===== src/rtl/pipe_pkg.sv =====
// Shared pipeline encodings and sizing helpers for the RV32 5-stage core.
package pipe_pkg;

  localparam int unsigned REG_AW_DEFAULT = 5;

  typedef enum logic [1:0] {
    RES_ALU  = 2'b00,
    RES_LOAD = 2'b01,
    RES_PC4  = 2'b10
  } res_src_t;

  typedef enum logic [1:0] {
    FWD_RF = 2'b00,
    FWD_W  = 2'b01,
    FWD_M  = 2'b10
  } fwd_sel_t;

  // Counter width able to hold n-1, never narrower than one bit.
  function automatic int unsigned cnt_width(input int unsigned n);
    return (n <= 1) ? 1 : $clog2(n);
  endfunction

endpackage


===== src/rtl/hazard_fwd_mux_sel.sv =====
// Per-operand forward select: M stage wins over W stage, x0 never forwards.
module hazard_fwd_mux_sel
  import pipe_pkg::*;
#(
  parameter int unsigned REG_AW = REG_AW_DEFAULT
) (
  input  logic [REG_AW-1:0] rs_e,
  input  logic [REG_AW-1:0] rd_m,
  input  logic [REG_AW-1:0] rd_w,
  input  logic              reg_write_m,
  input  logic              reg_write_w,
  output logic [1:0]        fwd_sel_c
);

  always_comb begin
    fwd_sel_c = FWD_RF;
    if (rs_e != '0) begin
      if (reg_write_m && (rs_e == rd_m)) begin
        fwd_sel_c = FWD_M;
      end else if (reg_write_w && (rs_e == rd_w)) begin
        fwd_sel_c = FWD_W;
      end
    end
  end

endmodule


===== src/rtl/hazard_ctrl.sv =====
// Hazard controller: forwarding or interlock, load-use bubbles,
// multi-cycle execute stalls and taken-branch flushes.
module hazard_ctrl
  import pipe_pkg::*;
#(
  parameter int unsigned REG_AW       = REG_AW_DEFAULT,
  parameter bit          FWD_EN       = 1'b1,
  parameter int unsigned LOAD_USE_CYC = 1,
  parameter int unsigned MC_LATENCY   = 4
) (
  input  logic              clk,
  input  logic              rst_n,
  input  logic [REG_AW-1:0] rs1_d,
  input  logic [REG_AW-1:0] rs2_d,
  input  logic              use_rs1_d,
  input  logic              use_rs2_d,
  input  logic [REG_AW-1:0] rs1_e,
  input  logic [REG_AW-1:0] rs2_e,
  input  logic [REG_AW-1:0] rd_e,
  input  logic [REG_AW-1:0] rd_m,
  input  logic [REG_AW-1:0] rd_w,
  input  logic              reg_write_e,
  input  logic              reg_write_m,
  input  logic              reg_write_w,
  input  logic [1:0]        result_src_e,
  input  logic              mc_op_e,
  input  logic              br_taken_e,
  output logic [1:0]        fwd_a,
  output logic [1:0]        fwd_b,
  output logic              stall_f,
  output logic              stall_d,
  output logic              stall_e,
  output logic              flush_d,
  output logic              flush_e,
  output logic              flush_m,
  output logic              mc_busy
);

  localparam int unsigned    LU_W    = 3;
  localparam int unsigned    MC_W    = cnt_width(MC_LATENCY);
  localparam logic [LU_W-1:0] LU_LOAD = LU_W'(LOAD_USE_CYC - 1);
  localparam logic [MC_W-1:0] MC_LAST = MC_W'(MC_LATENCY - 1);

  logic [LU_W-1:0] lu_cnt_q, lu_cnt_d;
  logic [MC_W-1:0] mc_cnt_q, mc_cnt_d;
  logic [1:0]      fwd_a_sel, fwd_b_sel;
  logic            lw_hz, raw_hz, rs1_hit, rs2_hit;
  logic            stall_lu, stall_mc;

  hazard_fwd_mux_sel #(.REG_AW(REG_AW)) u_fwd_a (
    .rs_e        (rs1_e),
    .rd_m        (rd_m),
    .rd_w        (rd_w),
    .reg_write_m (reg_write_m),
    .reg_write_w (reg_write_w),
    .fwd_sel_c   (fwd_a_sel)
  );

  hazard_fwd_mux_sel #(.REG_AW(REG_AW)) u_fwd_b (
    .rs_e        (rs2_e),
    .rd_m        (rd_m),
    .rd_w        (rd_w),
    .reg_write_m (reg_write_m),
    .reg_write_w (reg_write_w),
    .fwd_sel_c   (fwd_b_sel)
  );

  // Interlock sources: W is safe because the register file writes before it is read.
  assign rs1_hit = use_rs1_d && (rs1_d != '0) &&
                   ((reg_write_e && (rs1_d == rd_e)) || (reg_write_m && (rs1_d == rd_m)));
  assign rs2_hit = use_rs2_d && (rs2_d != '0) &&
                   ((reg_write_e && (rs2_d == rd_e)) || (reg_write_m && (rs2_d == rd_m)));
  assign raw_hz  = !FWD_EN && (rs1_hit || rs2_hit);

  assign lw_hz = (result_src_e == RES_LOAD) && reg_write_e && (rd_e != '0) &&
                 ((use_rs1_d && (rs1_d == rd_e)) || (use_rs2_d && (rs2_d == rd_e)));

  assign stall_lu = lw_hz || (lu_cnt_q != '0);
  assign stall_mc = mc_op_e && (mc_cnt_q != MC_LAST);

  // Priority: multi-cycle stall, then taken branch, then data hazards.
  always_comb begin
    fwd_a    = FWD_RF;
    fwd_b    = FWD_RF;
    stall_f  = 1'b0;
    stall_d  = 1'b0;
    stall_e  = 1'b0;
    flush_d  = 1'b0;
    flush_e  = 1'b0;
    flush_m  = 1'b0;
    mc_busy  = 1'b0;
    lu_cnt_d = lu_cnt_q;
    mc_cnt_d = stall_mc ? (mc_cnt_q + MC_W'(1)) : '0;

    if (FWD_EN) begin
      fwd_a = fwd_a_sel;
      fwd_b = fwd_b_sel;
    end

    if (stall_mc) begin
      stall_f = 1'b1;
      stall_d = 1'b1;
      stall_e = 1'b1;
      flush_m = 1'b1;
      mc_busy = 1'b1;
    end else if (br_taken_e) begin
      flush_d  = 1'b1;
      flush_e  = 1'b1;
      lu_cnt_d = '0;
    end else begin
      if (lu_cnt_q != '0) begin
        lu_cnt_d = lu_cnt_q - LU_W'(1);
      end else if (lw_hz) begin
        lu_cnt_d = LU_LOAD;
      end
      if (stall_lu || raw_hz) begin
        stall_f = 1'b1;
        stall_d = 1'b1;
        flush_e = 1'b1;
      end
    end

    // Outputs are quiet for as long as reset is held.
    if (!rst_n) begin
      fwd_a   = FWD_RF;
      fwd_b   = FWD_RF;
      stall_f = 1'b0;
      stall_d = 1'b0;
      stall_e = 1'b0;
      flush_d = 1'b0;
      flush_e = 1'b0;
      flush_m = 1'b0;
      mc_busy = 1'b0;
    end
  end

  always_ff @(posedge clk or negedge rst_n) begin
    if (!rst_n) begin
      lu_cnt_q <= '0;
      mc_cnt_q <= '0;
    end else begin
      lu_cnt_q <= lu_cnt_d;
      mc_cnt_q <= mc_cnt_d;
    end
  end

endmodule

===== config.mk =====
export PLATFORM = asap7
export DESIGN_NAME = hazard_ctrl
export DESIGN_NICKNAME = d
export VERILOG_FILES = /design/src/rtl/pipe_pkg.sv /design/src/rtl/hazard_fwd_mux_sel.sv /design/src/rtl/hazard_ctrl.sv
export SDC_FILE = /design/constraint.sdc
export NUM_CORES = 1
export LEC_CHECK = 0
export ABC_AREA = 1
export BUFFER_PORTS_ARGS = -buffer_cell BUFx2_ASAP7_75t_R
export CAP_MARGIN = 20
export CORE_ASPECT_RATIO = 0.8
export CORE_MARGIN = 1
export CORE_UTILIZATION = 49
export CORNER = TC
export DETAILED_ROUTE_END_ITERATION = 12
export PLACE_DENSITY = 0.83
export SLEW_MARGIN = 0
export SYNTH_ARGS = -nofsm -noshare
export SYNTH_HDL_FRONTEND = slang
export SYNTH_SLANG_ARGS = --single-unit

===== constraint.sdc =====
# times in ps, capacitances in fF
create_clock -name clk -period 520 [get_ports clk]
set_input_delay 26 -clock clk [delete_from_list [all_inputs] [get_ports clk]]
set_output_delay 26 -clock clk [all_outputs]
set_load 0.5 [all_outputs]

* After elaboration in Yosys (flattened, before gate mapping) *
Cells that the tools add are included.

cells by class
  add/sub/neg operators = 2
  eq/ne operators = 8
  multiplexer cells = 24
  bitwise operators = 1
  reductions and logical operators = 18

operators by type and width
  operator               count
  $eq A5 B5 Y1           6
  $reduce_bool A5 Y1     3
  $mux W1                14
  $mux W2                7
  $logic_and A1 B1 Y1    10
  $mux W3                3
  $reduce_bool A3 Y1     2
  $sub A3 B1 Y3 const B  1
  $add A2 B1 Y2 const B  1
  $eq A2 B1 Y1 const B   1
  $logic_or A1 B1 Y1     2
  $ne A2 B2 Y1 const B   1
  $reduce_and A2 Y1      1
  $not A1 Y1             1

word-level totals
  register bits = 5

* Longest topological paths before layout *
Gate-level depths: netlist of the first run.

  depth in word-level cells = 9
  gate-level depth with buffers = 8
  mapped depth without buffers = 8

* Modules after synthesis *
Synthesis of the first run repeated with hierarchy kept, for this count alone.

second synthesis, totals
  cell total of the unflattened synthesis = 177
  area, all modules = 20.310 sq um

by module, submodules not included
  module              instances  cells each  area an instance (sq um)
  hazard_ctrl         1          83          10.250
  hazard_fwd_mux_sel  2          47          5.030

* Worst setup path before layout of the first run *
Ideal clock, no wire load.

  path type = register -> output
  from = register lu_cnt_q[0]
  to = output flush_e
  data arrival time = 191.2 ps
  path slack = 302.8 ps
  stages on the path, launching flop included = 6
  buffers on the path = 0
  cell sequence = DFFASRHQNx1 > AND2x2 > NAND2x1 > AOI21x1 > AOI21x1 > AND2x2

on the way
  cells in the longest elaborated chain, start to end = 6

ends and longest elaborated chain
  what                    RTL line            RTL
  start, declared         hazard_ctrl.sv:44   logic [LU_W-1:0] lu_cnt_q, lu_cnt_d;
  start signal, assigned  hazard_ctrl.sv:142  lu_cnt_q <= lu_cnt_d;
  $reduce_bool A3 Y1      hazard_ctrl.sv:78   assign stall_lu = lw_hz || (lu_cnt_q != '0);
  $logic_or A1 B1 Y1      hazard_ctrl.sv:78
  $mux W1                 hazard_ctrl.sv:116  if (stall_lu || raw_hz) begin
  $mux W1                 hazard_ctrl.sv:106  end else if (br_taken_e) begin
  $mux W1                 hazard_ctrl.sv:100  if (stall_mc) begin
  $mux W1                 hazard_ctrl.sv:124  if (!rst_n) begin
  end, declared           hazard_ctrl.sv:34   output logic flush_e,

No other way between the ends.

* Final worst setup path of the first run *
Same ends and word-level chain as after synthesis.

==> results of run 1 <==
-- layer usage --
| layer | global-route usage [%] | vias to the layer above | share of wire (%) |
|---|---|---|---|
| M2 | 13.11 | 553 | 32 |
| M1 | - | 463 | - |
| M6 | 0 | 0 | 0 |
| M3 | 14.94 | 84 | 45 |
| M5 | 5.746 | 0 | 12 |
| M4 | 3.213 | 38 | 11 |
| M7 | 0 | - | 0 |
-- cells in the mapped netlist (all sizes together) --
cell type,instances,area (um^2)
AND2,7,0.6124
AND3,1,0.08748
AND4,3,0.3062
AND5,2,0.2333
AO21,4,0.3499
AOI21,5,0.5832
BUF,3,0.2187
DFFASRHQN,5,1.895
INV,14,0.6124
NAND2,5,0.4374
NAND3,2,0.3208
NOR2,11,0.9623
NOR3,2,0.3208
OA21,3,0.3062
OA211,1,0.1166
OAI21,2,0.2333
OR3,5,0.4374
OR4,2,0.2041
TIEHI,1,0.04374
XNOR2,9,1.443
XOR2,20,3.208
-- final cells by class --
type | count | area [um^2] | share of cell area (%)
Multi-Input combinational cell | 84 | 10.16 | 55.63
Timing Repair Buffer | 57 | 4.155 | 22.75
Sequential cell | 5 | 1.895 | 10.38
Tap cell | 32 | 0.9331 | 5.108
Inverter | 14 | 0.6124 | 3.352
Clock buffer | 4 | 0.2916 | 1.596
Tie cell | 5 | 0.2187 | 1.197
-- how the worst max path moves through the flow --
stage               slack [ps]  cells after the start  endpoint   startpoint
finish                     235                      6   flush_e  lu_cnt_q[0]
global route               227                      6   flush_e  lu_cnt_q[0]
CTS                        235                      6   flush_e  lu_cnt_q[0]
detailed placement         276                      6   flush_e  lu_cnt_q[0]
global placement           282                      6   flush_e  lu_cnt_q[0]
floorplan                  303                      5   flush_e  lu_cnt_q[0]
-- stage by stage --
| step | worst slack, ps | utilization [%] | instances |
|---|---|---|---|
| after CTS | 235.2 | 74.58 | 201 |
| after global routing | 226.8 | 74.58 | 201 |
| after detailed placement | 276.5 | 73.10 | 196 |
| after floorplan | 302.8 | - | 111 |
| after global placement | 281.5 | 73.10 | 196 |
| final | 234.9 | 74.58 | 201 |
-- placed cells by master, fill, tap and decap left out --
master	count
BUFx2	61
OA21x2	3
AO21x1	4
NAND3x1	2
NOR3x1	2
OA211x2	1
DFFASRHQNx1	5
INVx1	14
OR3x1	5
AND2x2	7
XOR2x2	20
XNOR2x2	9
AND5x1	2
TIEHIx1	5
AND4x1	3
OAI21x1	2
NAND2x1	5
AND3x1	1
NOR2x1	11
OR4x1	2
AOI21x1	5
-- flip-flops by register name, summed over array words and instances (netlist names) --
signal and flops:
lu_cnt_q 3, mc_cnt_q 2
-- worst max-delay path: cells and delay by family (launching register included) --
| kind | cells | cell delay [ps] |
|---|---|---|
| AND/OR/NAND/NOR | 3 | 89 |
| flip-flops | 1 | 72 |
| AO/OA/AOI/OAI | 2 | 44 |
| buffers and inverters | 1 | 17 |
-- kinds of logic after synthesis --
group / Yosys count / synth area share (%)
xor gates and xnor gates: 29 / 35.96
other: 1 / 0.3382
and+or+nand+nor: 40 / 30.33
buffers and inverters: 17 / 6.426
AOI/OAI and AO/OA: 15 / 12.29
DFF: 5 / 14.66
-- power by group through the flow --
| stage | registers, mW | clock network (mW) | logic [mW] |
|---|---|---|---|
| 6_report | 0.0147 | 0.0122 | 0.0488 |
| 5_1_grt | 0.0149 | 0.0132 | 0.0509 |
| 4_1_cts | 0.0148 | 0.0123 | 0.0491 |
| 3_5_place_dp | 0.0150 | 0 | 0.0487 |
| 3_3_place_gp | 0.0149 | 0 | 0.0475 |
| 2_1_floorplan | 0.0146 | 0 | 0.0358 |
-- repair_timing --
action | 4_1_cts | 5_1_grt
gates resized for setup | 0 | 0
hold buffers | 1 | 0
setup buffers | 0 | 0
endpoints found under the hold margin | 5 | 0
==> impl_results.md, run 1 <==
* Max_cap viols at 0
* Fmax at 3.507 GHz
* Flop pwr share at 19.4%
* Tot GR Track Use at 7.497%
* WL M3 at 131 um
* Crit-path cells: AND2x2, NAND2x1, AOI21x1, AOI21x1, AND2x2, BUFx2
* Clock Latency Late Sink at 36 ps
* WL M4 at 31 um
* Initial Util at 52.80%
* CP arrival at 259 ps
* Grt ovf at 0
* Via Count at 1138
* H-tree depth at 1
* Worst VDD drop at 2.387 mV
* Largest net degree at the start of global routing at 12
* Worst R2R Path Depth at 6
* Post-Syn Instances at 107
* FF-to-FF setup slack at 293 ps
* Yosys Warn Count at 1
* Switching share of power at 39.66%
* Seq/Total Area, Yosys at 14.66%
* TritonCTS Buffers at 3
* Power Density at 4148 nW/um^2
* Routability cong. at 0.4780
* CP Capture Type: output port
* Die span in x at 7.743 um
* Leakage at 13.47 nW
* CTS Buffer Depth at 2
* # fillers at 143
* Synth Cell Area at 12.93 um^2
* Final Max Slew Viols at 0
* Internal power at 0.04571 mW
* Die Y at 6.594 um
* Critical path's slowest cell: DFFASRHQNx1
* Startpoint types: flip-flop
* Critical path type: reg -> out
* Final min period at 285.1 ps
* CP required at 494 ps
* Hpwl dp at 277.3 um
* Critical register-to-register path endpoint: lu_cnt_q[0]
* Final hold viol count at 0
* Setup-failing EPs final at 0
* Mean Syn Cell Area at 0.1209 um^2
* Syn-to-layout area delta at 41.27%
* Worst slew pin tran at 49.67 ps
* Placed Area at 17.90 um^2
* Diode count at 0
* Via density per instance at 5.662
* Finished layout cell area at 18.27 um^2
* Max stage delay on crit path at 72 ps
* Setup TNS at 0 ps
* Gate power share at 64.4%
* Routed len/inst at 1.458 um
* Die area at 51.06 um^2
* Hold Slack at 4.996 ps
* FF-to-FF Start: mc_cnt_q[0]
* Final ANT Viol Nets at 0
* Netlist cell types at 21
* Total Power at 0.07578 mW
* Status: finished, final reports clean
* Worst-path clk slew at 12 ps
* First-pass GRT wire length at 482 um
* Drt drc at 0
* Buffers on Ports at 56
* Ratio of cells with drive above 1 in the final layout at 59.76%
* WL M2 at 94 um
* Clock group share of total power at 16.1%
* Vias in the first global route at 1251
* Max FO, Critical Path at 5
* Nets at 216
* CORE AREA at 24.49 um^2
* Sw power at 0.03005 mW
* Iter 0 DRT Violations at 20
* Clock sinks at 5
* Flops & latches, synth at 5
* Headroom to the max-slew limit at 84.48%
* Clock Skews at 1.533 ps
* Period utilization at 54.83%
* Worst Hold Class: in -> async
* RSZ-0062 raised after global routing: false
* Post-Route WL at 293 um
* CTS tree: done
* Num rows at 16
* Top-Level Pins at 57
* DRT Pass-1 Iters at 2
* Clock Tree Root: BUFx2
No activity file was read; power rests on OpenSTA's default activity.
==> run 2: changes to the inputs <==
--- a/config.mk
+++ b/config.mk
@@ -10,10 +10,10 @@
 export CAP_MARGIN = 20
 export CORE_ASPECT_RATIO = 0.8
 export CORE_MARGIN = 1
-export CORE_UTILIZATION = 49
+export CORE_UTILIZATION = 41
 export CORNER = TC
 export DETAILED_ROUTE_END_ITERATION = 12
-export PLACE_DENSITY = 0.83
+export PLACE_DENSITY = 0.74
 export SLEW_MARGIN = 0
 export SYNTH_ARGS = -nofsm -noshare
 export SYNTH_HDL_FRONTEND = slang
==> constraint.sdc (replaced) <==
# times in ps, capacitances in fF
create_clock -name clk -period 230 [get_ports clk]
set_input_delay 11.5 -clock clk [delete_from_list [all_inputs] [get_ports clk]]
set_output_delay 11.5 -clock clk [all_outputs]
set_load 0.5 [all_outputs]
==> run 2 against run 1 <==
The run now ends with setup timing unresolved. Routed wire length increased by 2.7%. Via count increased by 3.6%. Setup slack got worse by 240 ps. Sequential cell count unchanged. Combinational power increased to 2.9 times the previous value. Global-route usage decreased by 1.1 points. Non-clock buffer count increased by 12. Core utilization decreased by 9.4 points. Critical path type unchanged. Highest routed layer unchanged.
==> impl_results.md, run 2 (same netlist as run 1, synthesis figures left out) <==
* # fillers at 173 (+21%)
* H-tree depth at 1 (unchanged)
* Syn-to-layout area delta at 52.20%
* Worst-path clk slew at 12 ps (about the same)
* Failing checks: setup timing
* Drt drc at 0 (unchanged)
* Period utilization at 101.5%
* Critical path type: reg -> out
* Final hold viol count at 0 (unchanged)
* Headroom to the max-slew limit at 86.67% (+2.2 points)
* CTS tree: done
* Final core utilization at 65.22% (-9.4 points)
* Hold Slack at 12.80 ps (+7.805 ps)
* Finished Layout Cells at 217 (+8.0%)
* Multi-input logic area at 10.35 um^2 (+1.9%)
* Initial Util at 42.85% (-9.9 points)
* Via density per instance at 5.433 (-4.0%)
* Vias in the first global route at 1256 (+0.40%)
* TritonCTS Buffers at 3 (unchanged)
* Worst slew pin tran at 42.65 ps (-7.018 ps)
* Most frequent cells in the layout: BUFx2 (58), XOR2x2 (20), BUFx3 (15), INVx1 (13), NOR2x1 (11)
* Place WS at 11.27 ps (-265.2 ps)
* Max_cap viols at 0 (unchanged)
* Total Power at 0.2020 mW (+170%)
* Fmax at 4.284 GHz
* RSZ-0062 raised after global routing: true
* Clock Skews at 1.808 ps (+0.2753 ps)
* WL M2 at 109 um (+16%)
* Die span in x at 8.279 um (+6.9%)
* Final worst slack at -3.453 ps (-238.3 ps)
* WL M4 at 23 um (-26%)
* CTS Buffer Depth at 2 (unchanged)
* Setup-failing EPs final at 2 (+2)
* Final Max Slew Viols at 0 (unchanged)
* Clock sinks at 5 (unchanged)
* Final ANT Viol Nets at 0 (unchanged)
* DRT Pass-1 Iters at 2 (unchanged)
* Largest registers: lu_cnt_q: 3 flops, mc_cnt_q: 2 flops
* Die Y at 7.023 um (+6.5%)
* Clock Latency Late Sink at 36 ps (about the same)
* Largest reg by FF count: lu_cnt_q
* Post-Route WL at 301 um (+2.7%)
* Worst Hold Class: in -> async
* CP arrival at 222 ps (-37 ps)
* Routed len/inst at 1.387 um (-4.8%)
* Num rows at 18 (+2)
* CP Capture Type: output port
* Most common cell after layout, fill and taps aside: BUFx2
* Routability cong. at 0.4921 (+2.9%)
* Ratio of cells with drive above 1 in the final layout at 64.09% (+4.3 points)
* Grt ovf at 0 (unchanged)
* CP required at 219 ps (-275 ps)
* WL M3 at 126 um (-3.8%)
* Top-Level Pins at 57 (unchanged)
* Buffers on Ports at 56 (unchanged)
* Placed cells at 203 (+3.6%)
* First-pass GRT wire length at 482 um (unchanged)
* Die area at 58.14 um^2 (+14%)
* Clock Tree Root: BUFx2
* Worst VDD drop at 2.719 mV (+14%)
* Status: finished with violations
* Leakage at 15.49 nW (+15%)
* Iter 0 DRT Violations at 9 (-55%)
* Nets at 228 (+5.6%)
* Number of flip-flops in the largest register at 3 (unchanged)
* Final min period at 233.5 ps
* Max FO, Critical Path at 4 (-1)
* Power Density at 10260 nW/um^2 (+150%)
* Largest net degree at the start of global routing at 8 (-4)
* Startpoint types: flip-flop
* Via Count at 1179 (+3.6%)
* Register area at 1.895 um^2 (unchanged)
* CORE AREA at 30.18 um^2 (+23%)
* Diode count at 0 (unchanged)
* Tot GR Track Use at 6.418% (-1.1 points)
* Hpwl dp at 276.1 um (-0.43%)
## run 2: path summary, 6_finish.rpt
path | slack, ps | depth (start not counted) | start | end
worst max-delay path | -3 | 5 | mc_cnt_q[0] | stall_d
worst min-delay path | 13 | 3 | rst_n | mc_cnt_q[1]
worst max register to register | 9 | 7 | mc_cnt_q[0] | lu_cnt_q[0]
worst min register to register | 56 | 1 | mc_cnt_q[1] | mc_cnt_q[1]
max in group asynchronous | 198 | 3 | rst_n | lu_cnt_q[2]
min in group clk | 14 | 4 | br_taken_e | lu_cnt_q[2]
## run 2: area by class of cell
class | count | area share, %
Multi-Input combinational cell | 84 | 52.59
Timing Repair Buffer | 69 | 26.67
Sequential cell | 5 | 9.630
Tap cell | 36 | 5.333
Inverter | 14 | 3.185
Clock buffer | 4 | 1.481
Tie cell | 5 | 1.111
## run 2: metal layers
layer  share of wire, %  vias up  GRT usage (%)
M3                   42       79          11.83
M6                    0        0              0
M1                    -      487              -
M2                   36      569          12.91
M4                  7.6       44          1.658
M7                    0        -              0
M5                   14        0          5.471
## run 2: worst max-delay path, cell delays in order, from the launching register on
cell         delay (ps)
DFFASRHQNx1          59
AND2x2               27
AO21x2               33
AND2x4               23
AO21x1               25
BUFx3                19
## run 2: stage by stage
| step | instance area, um^2 | TNS, ps |
|---|---|---|
| after floorplan | 13.11 | 0 |
| after global placement | 18.28 | 0 |
| after detailed placement | 18.28 | 0 |
| after CTS | 19.35 | -16.31 |
| after global routing | 19.68 | -39.23 |
| final | 19.68 | -6.815 |
## run 2: timing repair
action,CTS,global route
gates resized for setup,7,2
setup buffers,5,4
hold buffers,2,0
pin swaps,1,2
hold endpoints to repair,5,0
endpoints found under the setup margin,4,7
## run 2: where the power goes
part           internal (mW)  switching [mW]
clock                 0.0174          0.0101
combinational         0.0823          0.0611
sequential            0.0273         0.00383
==> run 3: changes to the inputs <==
--- a/config.mk
+++ b/config.mk
@@ -5,15 +5,14 @@
 export SDC_FILE = /design/constraint.sdc
 export NUM_CORES = 1
 export LEC_CHECK = 0
-export ABC_AREA = 1
 export BUFFER_PORTS_ARGS = -buffer_cell BUFx2_ASAP7_75t_R
 export CAP_MARGIN = 20
 export CORE_ASPECT_RATIO = 0.8
 export CORE_MARGIN = 1
-export CORE_UTILIZATION = 41
+export CORE_UTILIZATION = 40
 export CORNER = TC
 export DETAILED_ROUTE_END_ITERATION = 12
-export PLACE_DENSITY = 0.74
+export PLACE_DENSITY = 0.75
 export SLEW_MARGIN = 0
 export SYNTH_ARGS = -nofsm -noshare
 export SYNTH_HDL_FRONTEND = slang
==> run 3 against run 2 <==
The flow now finishes without violations. Sequential power shrank 42%. Via count shrank 7.5%. Cell count shrank 13%. Cell area shrank 13%. Register-to-register slack gained 33 ps. Sequential share of layout area grew 1.4 points. Clock power grew 2%. Critical path type unchanged.
==> impl_results.md, run 3 <==
* Final min period at 225.3 ps (-8.126 ps)
* CP Capture Type: output port
* Critical Path End: flush_e
* Worst Hold Class: in -> reg
* Max FO, Critical Path at 3 (-1)
* CTS tree: done
* Largest registers: lu_cnt_q: 3 flops, mc_cnt_q: 2 flops
* CP arrival at 214 ps (-8 ps)
* Clock Tree Root: BUFx2
* Async S/R FF share, synth at 100.0% (unchanged)
* Synth Cell Area at 11.36 um^2 (-12%)
* Mean Syn Cell Area at 0.1306 um^2 (+8.0%)
* Drt drc at 0 (unchanged)
* Hold Slack at 10.16 ps (-2.642 ps)
* TritonCTS Buffers at 3 (unchanged)
* Most frequent cell after synthesis: XNOR2x2
* Crit. Startpoint: lu_cnt_q[2]
* Ratio of cells with drive above 1 in the final layout at 68.83% (+4.7 points)
* Crit-path cells: AND3x1, INVx1, AO21x1, OA211x2, BUFx2
* Total Power at 0.1054 mW (-48%)
* Headroom to the max-slew limit at 85.23% (-1.4 points)
* DRT Pass-1 Iters at 2 (unchanged)
* Max stage delay on crit path at 62 ps (+4 ps)
* FF-to-FF Start: mc_cnt_q[0]
* Post-Route WL at 288 um (-4.3%)
* Status: finished, final reports clean
* Flop pwr share at 17.1% (+1.7 points)
* Worst VDD drop at 3.066 mV (+13%)
* Most frequent cells in the layout: BUFx2 (63), XNOR2x2 (25), AND4x1 (8), INVx1 (7), OA21x2 (6)
* Worst slew pin tran at 47.25 ps (+4.602 ps)
* Die Y at 6.766 um (-3.7%)
* Final Max Slew Viols at 0 (unchanged)
* Routed len/inst at 1.532 um (+10%)
* Grt ovf at 0 (unchanged)
* Number of flip-flops in the largest register at 3 (unchanged)
* Initial Util at 42.04% (-0.81 points)
* Final ANT Viol Nets at 0 (unchanged)
* Netlist cell types at 20 (-4.8%)
* Yosys top cell by area: XNOR2x2
* Top Family by Delay on Critical Path: flip-flops
* Clock group share of total power at 26.6% (+13 points)
* Clock sinks at 5 (unchanged)
* Fmax at 4.438 GHz (+3.6%)
* Flops & latches, synth at 5 (unchanged)
* Die span in x at 7.957 um (-3.9%)
* FF-to-FF setup slack at 42 ps (+33 ps)
* Buffers on Ports at 56 (unchanged)
* Leakage at 13.48 nW (-13%)
* Vias in the first global route at 1150 (-8.4%)
* Hold Path Origin: br_taken_e
* Syn-to-layout area delta at 51.09%
* Gate power share at 56.3% (-15 points)
* Via density per instance at 5.798 (+6.7%)
* Sw power at 0.03308 mW (-56%)
* Final core utilization at 63.52% (-1.7 points)
* Largest net degree at the start of global routing at 8 (unchanged)
* Switching share of power at 31.40% (-5.7 points)
* Via Count at 1090 (-7.5%)
* Top-Level Pins at 57 (unchanged)
* Yosys Warn Count at 1 (unchanged)
* Die area at 53.84 um^2 (-7.4%)
* Buf+Inv Stages, Crit Path at 2 (+1)
* Startpoint types: flip-flop
* Synth top area share at 35.30% (+10 points)
* Tot GR Track Use at 6.696% (+0.28 points)
* Power Density at 6139 nW/um^2 (-40%)
* Worst R2R Path Depth at 3 (-4)
* Seq/Total Area, Yosys at 16.69% (+2.0 points)
* Top FF cell, synth: DFFASRHQNx1
* Worst-path clk slew at 12 ps (about the same)
* Resized cells post-CTS at 0 (-7)
* Internal power at 0.07226 mW (-43%)
* Placed cells at 178 (-12%)
* Nets at 201 (-12%)
* Setup TNS at 0 ps (+6.815 ps)
* H-tree depth at 1 (unchanged)
* Clock Latency Late Sink at 36 ps (about the same)
* Final hold viol count at 0 (unchanged)
* Max_cap viols at 0 (unchanged)
* Routability cong. at 0.5177 (+5.2%)
* Most common cell after layout, fill and taps aside: BUFx2
* Critical path's slowest cell: DFFASRHQNx1
* CORE AREA at 27.02 um^2 (-10%)
* CP required at 219 ps (about the same)
* CP Depth at 5 (unchanged)
* Critical register-to-register path endpoint: lu_cnt_q[1]
* Setup-failing EPs final at 0 (-2)
* Post-synth top cells: XNOR2x2 (25), AND4x1 (8), INVx1 (7), OA21x2 (6)
* Largest reg by FF count: lu_cnt_q
* Finished Layout Cells at 188 (-13%)
* Post-Syn Instances at 87 (-19%)
* Largest cells by area after synthesis: XNOR2x2 (35%), DFFASRHQNx1 (17%), AND4x1 (7.2%)
* CTS Buffer Depth at 2 (unchanged)
* Num rows at 17 (-1)
* Iter 0 DRT Violations at 1 (-8)
* Hpwl dp at 255.8 um (-7.4%)
* Critical path type: reg -> out
* Diode count at 0 (unchanged)
* First-pass GRT wire length at 446 um (-7.5%)
* Clock Skews at 1.938 ps (+0.1294 ps)
* Period utilization at 97.97% (-3.5 points)
run 3: changes by cell type in the layout (fill, tap and decap cells not counted), moves of 5 or more:
cell	previous run	this run
XNOR2x2	9	25
NOR2x1	11	0
BUFx2	58	63
AND4x1	3	8
OR3x1	5	0
INVx1	13	7
XOR2x2	20	3
BUFx3	15	3
run 3: power by group through the flow:
stage                     clock, mW  sequential [mW]  combinational, mW
after global placement            0           0.0183             0.0579
after floorplan                   0           0.0182             0.0349
after detailed placement          0           0.0183             0.0585
after CTS                    0.0282           0.0180             0.0592
final                        0.0280           0.0180             0.0593
after global routing         0.0297           0.0181             0.0615
run 3: worst min-delay path by stage:
stage	end	slack, ps	cells after the start
floorplan	lu_cnt_q[0]	-10	0
global placement	mc_cnt_q[0]	13	1
detailed placement	mc_cnt_q[0]	13	1
CTS	mc_cnt_q[0]	0.9	2
global route	lu_cnt_q[2]	10	3
finish	lu_cnt_q[2]	10	3
run 3: final cells by class:
| class | count | area [um^2] |
|---|---|---|
| fillers | 168 | 9.856 |
| well taps | 34 | 0.9914 |
| clock buffers | 4 | 0.2916 |
| inverters | 7 | 0.3062 |
| repair buffers | 62 | 4.564 |
| flip-flops and latches | 5 | 1.895 |
| tie cells | 5 | 0.2187 |
| multi-input cells | 71 | 8.894 |
run 3: cells by family (layout without fill, tap and decap cells):
logic type | after synthesis | count (layout) | share of synthesized area [%]
XOR/XNOR | 29 | 29 | 41.08
AND/OR/NAND/NOR | 25 | 25 | 21.57
AO/OA/AOI/OAI | 17 | 17 | 15.66
buffers and inverters | 10 | 73 | 4.621
flip-flops | 5 | 5 | 16.69
other | 1 | 5 | 0.3851
run 3: through the flow:
step	instance area (um^2)	worst slack [ps]
2_1_floorplan	11.53	42.80
3_3_place_gp	16.39	33.05
3_5_place_dp	16.39	30.75
4_1_cts	17.00	1.699
5_1_grt	17.16	-1.356
6_report	17.16	4.673
run 3: metal layers:
metal  share of wire (%)  wire length (um)  vias to the layer above  GRT usage (%)
M3                    45               129                       90          13.54
M4                    15                42                       37          2.984
M2                    32                92                      531          13.09
M7                     0                 0                        -              0
M5                   8.3                24                        0          3.141
M6                     0                 0                        0              0
M1                     -                 -                      432              -
run 3: timing repair:
action	in CTS	in global routing
setup buffers	2	1
endpoints found under the hold margin	5	1
gates cloned	0	0
pin swaps	0	0
setup endpoints to repair	1	1
hold buffers	2	1
run 3: worst register-to-register path, delay by kind of cell (launching register included):
kind	cells	stage delay, ps
flops	1	72
simple gates	1	52
compound gates	2	45
